File: src/rtl/drc_axi_pusher_rr.sv
// AXI4 write-burst master: drains per-path descriptor/data FIFOs into one AW/W/B channel with round-robin arbitration.
// Optional BRESP error capture is enabled by defining DRC_AXI_PUSHER_BRESP_ERR_EN.
module drc_axi_pusher_rr #(
    parameter int p_paths      = 2,
    parameter int p_data_width = 128,
    parameter int p_addr_width = 32
) (
    input  logic                                  i_clk,
    input  logic                                  i_rst,
    input  logic [p_paths*(8+p_addr_width)-1:0]   paths_burst_in,
    input  logic [p_paths-1:0]                    paths_burst_empty,
    output logic [p_paths-1:0]                    paths_burst_rd,
    input  logic [p_paths*p_data_width-1:0]       paths_data_in,
    input  logic [p_paths-1:0]                    paths_data_empty,
    output logic [p_paths-1:0]                    paths_data_rd,
    output logic [p_addr_width-1:0]               awaddr,
    output logic [7:0]                            awlen,
    output logic [2:0]                            awsize,
    output logic [1:0]                            awburst,
    output logic [3:0]                            awcache,
    output logic [2:0]                            awproto,
    output logic                                  awvalid,
    input  logic                                  awready,
    output logic [p_data_width-1:0]               wdata,
    output logic [p_data_width/8-1:0]             wstrb,
    output logic                                  wlast,
    output logic                                  wvalid,
    input  logic                                  wready,
    input  logic [1:0]                            bresp,
    input  logic                                  bvalid,
    output logic                                  bready,
    output logic                                  o_busy,
    output logic [p_paths-1:0]                    o_grant,
    output logic [p_paths-1:0]                    o_err_flags,
    output logic [1:0]                            o_err_resp,
    output logic [p_addr_width-1:0]               o_err_addr,
    input  logic                                  i_err_clr
);
    localparam int p_dw = 8 + p_addr_width;
    localparam int idx_w = (p_paths > 1) ? $clog2(p_paths) : 1;
    localparam logic [2:0] c_awsize = 3'($clog2(p_data_width / 8));

    typedef enum logic [1:0] {IDLE, ADDR, DATA, RESP} state_t;

    state_t            state;
    logic [idx_w-1:0]  last;
    logic [idx_w-1:0]  gsel;
    logic [idx_w-1:0]  pick;
    logic [idx_w-1:0]  cand;
    logic [p_paths-1:0] pick_oh;
    logic              found;
    logic [7:0]        beat_cnt;
    logic [p_dw-1:0]   desc;
    logic              w_fire;

    function automatic logic [idx_w-1:0] wrap_inc(input logic [idx_w-1:0] v);
        if (int'(v) >= p_paths - 1) return '0;
        return v + 1'b1;
    endfunction

    // Search starts one past the last served path so every pending path is reached within p_paths grants.
    always_comb begin
        found   = 1'b0;
        pick    = '0;
        pick_oh = '0;
        cand    = wrap_inc(last);
        for (int i = 0; i < p_paths; i++) begin
            if (!found && !paths_burst_empty[cand]) begin
                found = 1'b1;
                pick  = cand;
            end
            cand = wrap_inc(cand);
        end
        pick_oh[pick] = 1'b1;
    end

    assign desc  = paths_burst_in[int'(pick)*p_dw +: p_dw];
    assign wdata = paths_data_in[int'(gsel)*p_data_width +: p_data_width];

    // NOTE: pops and wvalid are combinational, so they are masked by i_rst to stop any pop while the state register is still being reset.
    assign wvalid         = !i_rst && (state == DATA) && !paths_data_empty[gsel];
    assign wlast          = !i_rst && (state == DATA) && (beat_cnt == 8'd0);
    assign w_fire         = wvalid && wready;
    assign paths_data_rd  = w_fire ? o_grant : '0;
    assign paths_burst_rd = (!i_rst && (state == IDLE) && found) ? pick_oh : '0;

    assign o_busy  = (state != IDLE);
    assign awsize  = c_awsize;
    assign awburst = 2'b01;
    assign awcache = 4'b0011;
    assign awproto = 3'b000;
    assign wstrb   = '1;

    always_ff @(posedge i_clk) begin
        if (i_rst) begin
            state    <= IDLE;
            last     <= idx_w'(p_paths - 1);
            gsel     <= '0;
            o_grant  <= '0;
            awaddr   <= '0;
            awlen    <= '0;
            beat_cnt <= '0;
            awvalid  <= 1'b0;
            bready   <= 1'b0;
        end else begin
            case (state)
                IDLE: if (found) begin
                    gsel     <= pick;
                    last     <= pick;
                    o_grant  <= pick_oh;
                    awaddr   <= desc[8 +: p_addr_width];
                    awlen    <= desc[7:0] - 8'd1;
                    beat_cnt <= desc[7:0] - 8'd1;
                    awvalid  <= 1'b1;
                    state    <= ADDR;
                end
                ADDR: if (awready) begin
                    awvalid <= 1'b0;
                    state   <= DATA;
                end
                DATA: if (w_fire) begin
                    beat_cnt <= beat_cnt - 8'd1;
                    if (beat_cnt == 8'd0) begin
                        bready <= 1'b1;
                        state  <= RESP;
                    end
                end
                RESP: if (bvalid) begin
                    bready  <= 1'b0;
                    o_grant <= '0;
                    state   <= IDLE;
                end
                default: state <= IDLE;
            endcase
        end
    end

`ifdef DRC_AXI_PUSHER_BRESP_ERR_EN
    // Only the first error after reset/clear is recorded; later ones just add their path flag.
    always_ff @(posedge i_clk) begin
        if (i_rst || i_err_clr) begin
            o_err_flags <= '0;
            o_err_resp  <= 2'b00;
            o_err_addr  <= '0;
        end else if ((state == RESP) && bvalid && (bresp != 2'b00)) begin
            o_err_flags <= o_err_flags | o_grant;
            if (o_err_flags == '0) begin
                o_err_resp <= bresp;
                o_err_addr <= awaddr;
            end
        end
    end
`else
    logic unused_err;
    assign unused_err  = ^{bresp, i_err_clr};
    assign o_err_flags = '0;
    assign o_err_resp  = 2'b00;
    assign o_err_addr  = '0;
`endif

endmodule

File: config.mk
export PLATFORM = asap7
export DESIGN_NAME = drc_axi_pusher_rr
export DESIGN_NICKNAME = d
export VERILOG_FILES = /design/src/rtl/drc_axi_pusher_rr.sv
export SDC_FILE = /design/constraint.sdc
export NUM_CORES = 1
export LEC_CHECK = 0
export ABC_AREA = 1
export BUFFER_PORTS_ARGS = -buffer_cell BUFx2_ASAP7_75t_R
export CORE_AREA = 1 1 19.1 19.3
export CORNER = BC
export CTS_BUF_LIST = BUFx8_ASAP7_75t_R
export DETAILED_ROUTE_END_ITERATION = 10
export DIE_AREA = 0 0 20.1 20.3
export GPL_TIMING_DRIVEN = 0
export PLACE_DENSITY = 0.53
export REMOVE_ABC_BUFFERS = 1
export SLEW_MARGIN = 10
export SYNTH_ARGS = -nofsm -noshare
export SYNTH_HDL_FRONTEND = slang
export SYNTH_SLANG_ARGS = --single-unit
File: constraint.sdc
# times in ps, capacitances in fF
create_clock -name i_clk -period 438 [get_ports i_clk]
set_input_delay 65.7 -clock i_clk [delete_from_list [all_inputs] [get_ports i_clk]]
set_output_delay 65.7 -clock i_clk [all_outputs]
set_load 1 [all_outputs]
==> metrics.md, run 1 <==
| Metric | Value |
|---|---|
| Global-route wire length before repair | `4910 um` |
| Iter 0 DRT Violations | `130` |
| Synthesized netlist cell count | `741` |
| Critical Path Source Type | `register` |
| R2r endpoint | `beat_cnt[6]` |
| Final Wtd Congestion | `0.633` |
| Vias per std cell | `6.32` |
| GRT M4 Usage | `8.90%` |
| Crit end category | `primary output` |
| CORE AREA | `326 um^2` |
| N_diodes | `0` |
| Slew @ Worst Pin | `196 ps` |
| Synthesis-stage register bit count | `56` |
| DR vias | `8,597` |
| Routed Antenna Nets | `0` |
| Placed Instances | `1,352` |
| Syn Std Cell Area | `75.0 um^2` |
| Final worst setup slack | `22.9 ps` |
| Die H | `20.3 um` |
| Initial core utilization | `23.0%` |
| # setup viols final | `0` |
| H-tree lvl count | `2` |
| Yosys top cell area share | `21.8%` |
| Cell taking the most area after synthesis | `DFFHQNx1` |
| Top cells by area, synth | `DFFHQNx1, AO21x1, AND2x2` |
| Status | `complete, no violations` |
| Min Clock Period, post-route | `415 ps` |
| RSZ-0062 raised after global routing | `false` |
| Total power | `0.812 mW` |
| Layer with the highest usage | `M2` |
| Port Buffers | `523` |
| Mean post-synth cell area | `0.101 um^2` |
| Hold-fix buffers at CTS | `0` |
| Worst EP arrival | `349 ps` |
| Final TNS setup | `0 ps` |
| Final wirelength | `3490 um` |
| Cell Pwr Density | `7110 nW/um^2` |
| MaxCap Viol Count | `0` |
| Comb power frac | `54.2%` |
| Leakage | `73.5 nW` |
| Final clock skew | `2.50 ps` |
| Seq/Total Area, Yosys | `21.8%` |
| Router iterations before antenna repair | `4` |
| Fmax | `2410 MHz` |
| GR Overflow Total | `0` |
| M2 Use GR | `18.4%` |
| Design Area, Final | `114 um^2` |
| Maximum VDD drop | `0.00262 V` |
| CTS Buffer Depth | `2` |
| Remaining DRCs | `0` |
| Fin crit share | `94.8%` |
| Sw Share | `33.9%` |
| Num CTS Buffers | `5` |
| Final hold vios | `0` |
| M3 GRT Util | `15.3%` |
| Post-route insts no fill | `1,361` |
| Worst Reg2Reg Path Length in Cells | `10` |
| Die ar. | `408 um^2` |
| Post_cts resized | `0` |
| Root buffer cell | `BUFx8` |
| Tot GR Track Use | `9.78%` |
| Vias in the first global route | `8,010` |
| Layout Utilization | `35.0%` |
| Fin Hold WS | `35.3 ps` |
| Fin. max-slew vios | `0` |
| CTS tree | `done` |
| Sequential share of power | `30.4%` |
| Num Clock Sinks | `56` |
| CP endpoint | `wdata[29]` |
| Post-CTS setup buffers | `0` |
| Die width | `20.1 um` |
| Clock Latency Late Sink | `39 ps` |
| Flop-to-flop setup slack | `115 ps` |
| Setup crit start | `gsel` |
| Critical Path RT | `372 ps` |
| Hpwl dp | `2960 um` |
| Synth-to-Final Area Change | `52.3%` |
| Clock slew at reported path FFs | `17 ps` |
| Switching Power | `0.275 mW` |
| Worst slack at placement | `96.0 ps` |
| Clk network pwr share | `15.4%` |
| Rows | `67` |
| Synth unique cells | `32` |
| R2R Path Start | `gsel` |
| Yosys warns | `1` |
| Max FO, Critical Path | `66` |
| Fraction of layout cells with a size suffix above 1 | `62.0%` |
| Relative slew slack | `38.8%` |
| Largest net degree at the start of global routing | `67` |
| Hold WC Path Type | `reg2reg` |
| Crit Path Class | `reg2out` |
| Placed Area | `113 um^2` |
| I/O Pins | `591` |
| Layout Nets | `1,574` |
| Internal power | `0.537 mW` |
| WL/cell | `2.57 um` |
[metal layers]
layer | wire length, um | vias to the layer above
M7 | 0 | -
M6 | 0 | 0
M5 | 447 | 0
M4 | 733 | 312
M3 | 1230 | 858
M2 | 1080 | 4167
M1 | - | 3260
[Yosys cell counts]
| library cell | n |
|---|---|
| BUFx3 | 2 |
| OR3x1 | 1 |
| XOR2x2 | 6 |
| AO32x1 | 34 |
| BUFx4f | 1 |
| AND4x2 | 1 |
| TIEHIx1 | 1 |
| DFFHQNx1 | 56 |
| AOI22x1 | 2 |
| INVx1 | 74 |
| NAND2x1 | 26 |
| AND4x1 | 1 |
| AO221x1 | 1 |
| TIELOx1 | 1 |
| OR2x2 | 66 |
| AO22x2 | 1 |
| INVx3 | 1 |
| NAND3x1 | 2 |
| AND3x1 | 6 |
| AND2x2 | 133 |
| BUFx2 | 110 |
| INVx2 | 2 |
| NAND2x2 | 2 |
| OAI21x1 | 27 |
| NOR2x2 | 1 |
| NOR2x1 | 15 |
| NOR3x1 | 1 |
| AO21x1 | 140 |
| XNOR2x2 | 1 |
| AO22x1 | 6 |
| OA21x2 | 8 |
| AOI21x1 | 12 |
[cell families (layout without fill, tap and decap cells)]
| kind of cell | after synthesis | in the layout | share of synthesized area, % |
|---|---|---|---|
| AOI/OAI and AO/OA | 231 | 231 | 30.6 |
| xor gates and xnor gates | 7 | 7 | 1.50 |
| buffers and inverters | 190 | 614 | 15.7 |
| DFF | 56 | 56 | 21.8 |
| other | 2 | 64 | 0.117 |
| and+or+nand+nor | 255 | 255 | 30.3 |
[power by group through the flow]
stage / Sequential (mW) / Combinational [mW] / Clock (mW)
final: 0.247 / 0.440 / 0.125
after global routing: 0.248 / 0.462 / 0.132
after CTS: 0.250 / 0.441 / 0.129
after floorplan: 0.257 / 0.257 / 0
after detailed placement: 0.256 / 0.439 / 0
after global placement: 0.261 / 0.447 / 0
[cell type report]
class	instances	area, um^2
Fill cell	1761	212
Multi-Input combinational cell	493	46.8
Timing Repair Buffer	529	39.7
Sequential cell	56	16.4
Tap cell	134	3.91
Inverter	77	3.46
Tie cell	64	2.80
Clock buffer	5	0.875
Clock inverter	3	0.219
[worst min path at each step]
stage	from	to	slack, ps	cells past startpoint
global placement	awlen[6]	awlen[6]	35	1
global route	awlen[6]	awlen[6]	36	1
detailed placement	awlen[6]	awlen[6]	35	1
finish	awlen[6]	awlen[6]	35	1
CTS	awlen[6]	awlen[6]	36	1
floorplan	awlen[6]	awlen[6]	34	1
[placed cells by master (no fill, tap or decap), drive strengths merged]
cell and n:
AO22 7, AO221 1, OR2 66, BUF 534
AND2 133, AND3 6, NOR2 16, AO32 34
XNOR2 1, AOI22 2, NOR3 1, NAND3 2
OR3 1, OAI21 27, NAND2 28, AO21 140
AND4 2, TIEHI 20, TIELO 44, OA21 8
AOI21 12, INV 80, XOR2 6, DFFHQN 56
[flip-flops by register name (all words and copies together) (netlist names)]
name,flops
last,1
beat_cnt,8
awaddr,32
awlen,8
gsel,1
state,2
bready,1
awvalid,1
o_grant,2
[worst max-delay path, cell delays in order (launching register included)]
cell,delay (ps)
DFFHQNx3,74
BUFx16f,29
INVx3,13
BUFx16f,22
BUFx16f,31
AO21x1,33
BUFx2,15
(Power assumes the default switching activity.)
==> run 2, diff against run 1 <==
Settings changed: CORE_AREA 1 1 19.1 19.3 to 1 1 19.2 19.4, DIE_AREA 0 0 20.1 20.3 to 0 0 20.2 20.4, SKIP_LAST_GASP set to 1.
Clock period 438 ps to 440 ps, I/O delays scaled along.
==> run 2 against run 1 <==
- register-to-register slack better by 31 ps
- hold slack worse by 0.12 ps
- sequential power hardly changed
- setup slack better by 55 ps
- die area is 0.99% higher
- cell count stayed put
- sequential share of layout area hardly changed
- critical path depth is 1 lower
- clock-buffer cell count is 1 higher
- final area hardly changed
- core utilization is 0.18 points lower
==> metrics.md, run 2 (synthesized netlist as in run 1, its figures left out) <==
| Metric | Value |
|---|---|
| Comb power frac | `53.6%` |
| Clk network pwr share | `16.4%` |
| Clock slew at reported path FFs | `16 ps` |
| Fin crit share | `82.3%` |
| Relative slew slack | `40.1%` |
| CTS Buffer Depth | `2` |
| Vias in the first global route | `8,158` |
| Num CTS Buffers | `5` |
| Final Wtd Congestion | `0.642` |
| WL/cell | `2.60 um` |
| Worst slack at placement | `84.8 ps` |
| DR vias | `8,547` |
| Multi-input gate area | `46.8 um^2` |
| Max FO, Critical Path | `68` |
| Final wirelength | `3540 um` |
| Sequential share of power | `29.9%` |
| Top flop regs | `awaddr x32, awlen x8, beat_cnt x8` |
| Switching Power | `0.275 mW` |
| Maximum VDD drop | `0.00235 V` |
| Worst EP arrival | `296 ps` |
| Critical Path RT | `374 ps` |
| MaxCap Viol Count | `0` |
| Status | `complete, no violations` |
| Crit Path Class | `reg2out` |
| Post_cts resized | `0` |
| Iter 0 DRT Violations | `117` |
| Die ar. | `412 um^2` |
| Min Clock Period, post-route | `362 ps` |
| Die width | `20.2 um` |
| Largest net degree at the start of global routing | `69` |
| GR Overflow Total | `0` |
| Max FFs per register | `32` |
| Commonest cells after routing, fill and taps aside | `BUFx2, AO21x1, AND2x2` |
| H-tree lvl count | `2` |
| Sequential Area | `16.4 um^2` |
| CP max-delay cell | `DFFHQNx3` |
| I/O Pins | `591` |
| Vias per std cell | `6.28` |
| Hold-fix buffers at CTS | `0` |
| Global-route wire length before repair | `4930 um` |
| Hold WC Path Type | `reg2reg` |
| Final TNS setup | `0 ps` |
| Worst path cell trace | `INVx3, BUFx16f, BUFx16f, AO21x1, BUFx2` |
| Fin Hold WS | `35.2 ps` |
| Root buffer cell | `BUFx8` |
| RSZ-0062 raised after global routing | `false` |
| Fin. max-slew vios | `0` |
| Num Clock Sinks | `56` |
| Remaining DRCs | `0` |
| Final worst setup slack | `78.1 ps` |
| Crit-path most repeated cell | `BUFx16f` |
| Routed Antenna Nets | `0` |
| Slew @ Worst Pin | `192 ps` |
| Port Buffers | `523` |
| Sw Share | `33.6%` |
| Fmax | `2760 MHz` |
| # setup viols final | `0` |
| Final hold vios | `0` |
| Tot GR Track Use | `9.78%` |
| Reg with most FFs | `awaddr` |
| Router iterations before antenna repair | `3` |
| CORE AREA | `328 um^2` |
| Cell Pwr Density | `7170 nW/um^2` |
| Critical Path Source Type | `register` |
| Filler instances | `1,806` |
| Synth-to-Final Area Change | `52.4%` |
| Layout Nets | `1,574` |
| Hpwl dp | `2990 um` |
| Leakage | `73.9 nW` |
| Final clock skew | `3.09 ps` |
| Initial core utilization | `22.8%` |
| Die H | `20.4 um` |
| Slowest stage delay, CP | `69 ps` |
| N_diodes | `0` |
| Clock Latency Late Sink | `39 ps` |
| Internal power | `0.544 mW` |
| CTS tree | `done` |
| Rows | `67` |
| Post-CTS setup buffers | `0` |
| Most common cell after layout, fill and taps aside | `BUFx2` |
| Fraction of layout cells with a size suffix above 1 | `62.0%` |
| Crit end category | `primary output` |
run 2: layout make-up:
type,count,area share (%)
Tap cell,134,3.42
Clock buffer,6,0.919
Sequential cell,56,14.3
Multi-Input combinational cell,493,41.0
Clock inverter,2,0.153
Inverter,77,3.02
Tie cell,64,2.45
Timing Repair Buffer,529,34.7
run 2: power groups by stage:
stage	sequential [mW]	combinational (mW)	clock, mW
floorplan	0.256	0.256	0
global placement	0.259	0.447	0
detailed placement	0.252	0.442	0
CTS	0.245	0.444	0.138
global route	0.246	0.462	0.142
finish	0.245	0.439	0.135
run 2: per-stage QoR:
| stage | cells | total power [mW] | utilization, % | cell area (um^2) |
|---|---|---|---|---|
| detailed placement | 1353 | 0.693 | 34.4 | 113 |
| finish | 1361 | 0.819 | 34.8 | 114 |
| floorplan | 690 | 0.512 | - | 69.4 |
| global placement | 1347 | 0.706 | 33.9 | 111 |
| CTS | 1361 | 0.827 | 34.8 | 114 |
| global route | 1361 | 0.850 | 34.8 | 114 |
run 2: worst paths after layout:
kind         cells past startpoint           to  slack [ps]     start
max                              5   wdata[107]          78      gsel
min reg2reg                      1     awlen[6]          35  awlen[6]
max reg2reg                     10  beat_cnt[6]         147      last
min                              1     awlen[6]          35  awlen[6]
run 2: metal layers:
| metal | global-route usage [%] | vias to the layer above | wire length [um] |
|---|---|---|---|
| M1 | - | 3260 | - |
| M2 | 18.7 | 4132 | 1130 |
| M3 | 16.3 | 831 | 1310 |
| M4 | 7.39 | 316 | 654 |
| M5 | 6.41 | 4 | 445 |
| M6 | 0.228 | 4 | 8 |
| M7 | 0 | - | 0 |
run 2: critical path, delay by kind of cell (launching register included):
family | cells | cell delay (ps)
flops | 1 | 69
buf+inv | 4 | 83
compound gates | 1 | 33
==> run 3, diff against run 2 <==
Settings changed: ABC_AREA 1 to 0, CORE_AREA 1 1 19.2 19.4 to 1 1 19.3 19.5, DIE_AREA 0 0 20.2 20.4 to 0 0 20.3 20.5, PLACE_DENSITY 0.53 to 0.55.
Clock period 440 ps to 310 ps, I/O delays scaled along.
==> run 3 against run 2 <==
- register-to-register slack got worse by 100 ps
- routed wire length is 17% higher
- clock-buffer cell count shrank 1
- global-route usage grew 1.4 points
- die area is 0.99% higher
- flip-flop and latch count unchanged
- clock skew down 0.97 ps
- critical path depth up 1
- first-iteration DRC count rose by 26%
- synthesized area increased by 4.5%
- clock power is 27% higher
- critical endpoint is now wdata[19]
- largest power group unchanged
==> metrics.md, run 3 <==
| Metric | Value |
|---|---|
| Status | `complete, no violations` |
| Synthesis-stage register bit count | `56` |
| MaxCap Viol Count | `0` |
| Internal power | `0.798 mW` |
| Largest net degree at the start of global routing | `66` |
| Worst EP arrival | `249 ps` |
| Sequential share of power | `29.0%` |
| Max FO, Critical Path | `33` |
| Leakage | `76.2 nW` |
| H-tree lvl count | `2` |
| Hpwl dp | `3410 um` |
| Vias in the first global route | `8,516` |
| Filler instances | `1,801` |
| Root buffer cell | `BUFx8` |
| Syn Std Cell Area | `78.3 um^2` |
| Slew @ Worst Pin | `137 ps` |
| Layout Nets | `1,597` |
| CTS Buffer Depth | `2` |
| Global-route wire length before repair | `5470 um` |
| Worst Reg2Reg Path Length in Cells | `8` |
| Die ar. | `416 um^2` |
| Maximum VDD drop | `0.00289 V` |
| Cell with the most instances after synthesis | `AO21x1` |
| Comb power frac | `57.0%` |
| Most common cell after layout, fill and taps aside | `BUFx2` |
| Num Clock Sinks | `56` |
| Final TNS setup | `0 ps` |
| Commonest cells after routing, fill and taps aside | `BUFx2, AO21x1, AND2x2` |
| Fin. max-slew vios | `0` |
| Hold-fix buffers at CTS | `0` |
| Relative slew slack | `57.2%` |
| Crit end category | `primary output` |
| Die H | `20.5 um` |
| R2R Path Start | `gsel` |
| Iter 0 DRT Violations | `148` |
| DR vias | `9,084` |
| Hold WC Path Type | `in2reg` |
| Reg with most FFs | `awaddr` |
| Seq/Total Area, Yosys | `20.8%` |
| Max FFs per register | `32` |
| RSZ-0062 raised after global routing | `false` |
| Synthesized netlist cell count | `760` |
| Flop-to-flop setup slack | `45 ps` |
| Placed Area | `116 um^2` |
| Fraction of layout cells with a size suffix above 1 | `61.0%` |
| Tot GR Track Use | `11.2%` |
| Die width | `20.3 um` |
| Synth unique cells | `45` |
| Rows | `68` |
| Remaining DRCs | `0` |
| Clk network pwr share | `14.0%` |
| Clock Latency Late Sink | `39 ps` |
| Worst slack at placement | `-14.9 ps` |
| Vias per std cell | `6.55` |
| Startpoint of the worst hold path | `i_rst` |
| CORE AREA | `335 um^2` |
| Yosys top cell area share | `20.8%` |
| Clock slew at reported path FFs | `15 ps` |
| I/O Pins | `591` |
| Multi-input gate area | `50.3 um^2` |
| Num CTS Buffers | `5` |
| GR Overflow Total | `0` |
| Fin Hold WS | `31.8 ps` |
| Critical Path RT | `264 ps` |
| Final worst setup slack | `14.2 ps` |
| Async SR Flop Fraction | `0%` |
| Final hold vios | `0` |
| Hold EP | `beat_cnt[1]` |
| Design Area, Final | `119 um^2` |
| Top cells by area, synth | `DFFHQNx1, AO21x1, AND2x2` |
| Final clock skew | `2.12 ps` |
| Dominant register cell in the synthesized netlist | `DFFHQNx1` |
| Total power | `1.23 mW` |
| Initial core utilization | `23.4%` |
| Final Wtd Congestion | `0.609` |
| Final wirelength | `4140 um` |
| Sw Share | `35.1%` |
| Sequential Area | `16.4 um^2` |
| Fmax | `3380 MHz` |
| Worst Hold Depth | `2` |
| Port Buffers | `523` |
| R2r endpoint | `beat_cnt[4]` |
| WL/cell | `2.98 um` |
| Critical Path Source Type | `register` |
| Mean post-synth cell area | `0.103 um^2` |
| Commonest cells in the netlist | `AO21x1, AND2x2, BUFx2, DFFHQNx1, INVx1` |
| Router iterations before antenna repair | `3` |
| Switching Power | `0.431 mW` |
| # setup viols final | `0` |
| Routed Antenna Nets | `0` |
| Cell Pwr Density | `10,300 nW/um^2` |
| CTS tree | `done` |
| N_diodes | `0` |
| Synth-to-Final Area Change | `51.9%` |
| Yosys warns | `1` |
| Min Clock Period, post-route | `296 ps` |
| Crit Path Class | `reg2out` |
| Top flop regs | `awaddr x32, awlen x8, beat_cnt x8` |
| Cell taking the most area after synthesis | `DFFHQNx1` |
| Fin crit share | `95.4%` |
==> run 3: changes by cell type after synthesis, sizes merged, moves of 21 or more <==
cell   delta
AND3     +44
AO21     +34
AO32     -31
INV      -22
OA211    +35
OAI21    -21
OR2      -61
==> run 3: layout make-up <==
cell class	instances	share of cell area, %
clock buffers	5	0.735
clock inverters	3	0.147
inverters	55	2.14
multi-input cells	527	42.3
flip-flops and latches	56	13.7
well taps	136	3.33
tie cells	64	2.35
repair buffers	540	35.2
==> run 3: worst max-delay path by stage <==
stage | from | endpoint | slack (ps) | depth (start not counted)
3_3_place_gp | gsel | beat_cnt[6] | -704 | 6
2_1_floorplan | gsel | beat_cnt[7] | -459 | 6
5_1_grt | paths_burst_empty[1] | paths_burst_rd[1] | 9 | 6
6_report | gsel | wdata[19] | 14 | 6
4_1_cts | gsel | wdata[45] | 9 | 6
3_5_place_dp | gsel | beat_cnt[4] | -15 | 9
==> run 3: kinds of logic after synthesis <==
logic type	share of synthesized area [%]
and+or+nand+nor	30.5
AOI/OAI and AO/OA	32.6
buffers and inverters	15.1
other	0.112
DFF	20.8
xor gates and xnor gates	0.856
==> run 3: routing by layer <==
layer,vias to the layer above,track usage (%),wire [um]
M1,3407,-,-
M2,4417,21.6,1280
M3,928,17.1,1430
M4,332,9.21,843
M5,0,8.34,572
M6,0,0,0
M7,-,0,0
==> run 3: power groups by stage <==
stage	clock network [mW]	registers (mW)	logic (mW)
5_1_grt	0.182	0.359	0.739
2_1_floorplan	0	0.374	0.404
3_3_place_gp	0	0.381	0.703
3_5_place_dp	0	0.366	0.684
4_1_cts	0.175	0.357	0.699
6_report	0.172	0.357	0.701
==> run 3: worst max-delay path, cell delays in order (launching register included) <==
cell and delay, ps:
DFFHQNx3 54, BUFx16f 20, INVx8 9, BUFx16f 17
BUFx6f 31, AO21x1 20, BUFx2 16
==> run 3: what timing repair did <==
action,in CTS,in global routing
gates cloned,6,4
pin swaps,1,1
endpoints found under the hold margin,0,0
setup buffers,1,2
gates resized for setup,14,11
endpoints found under the setup margin,103,112
==> run 3: stage by stage <==
step	util, %	cells
after global placement	33.9	1360
after detailed placement	34.5	1366
final	35.5	1386
after CTS	35.2	1380
after global routing	35.5	1386
after floorplan	-	701
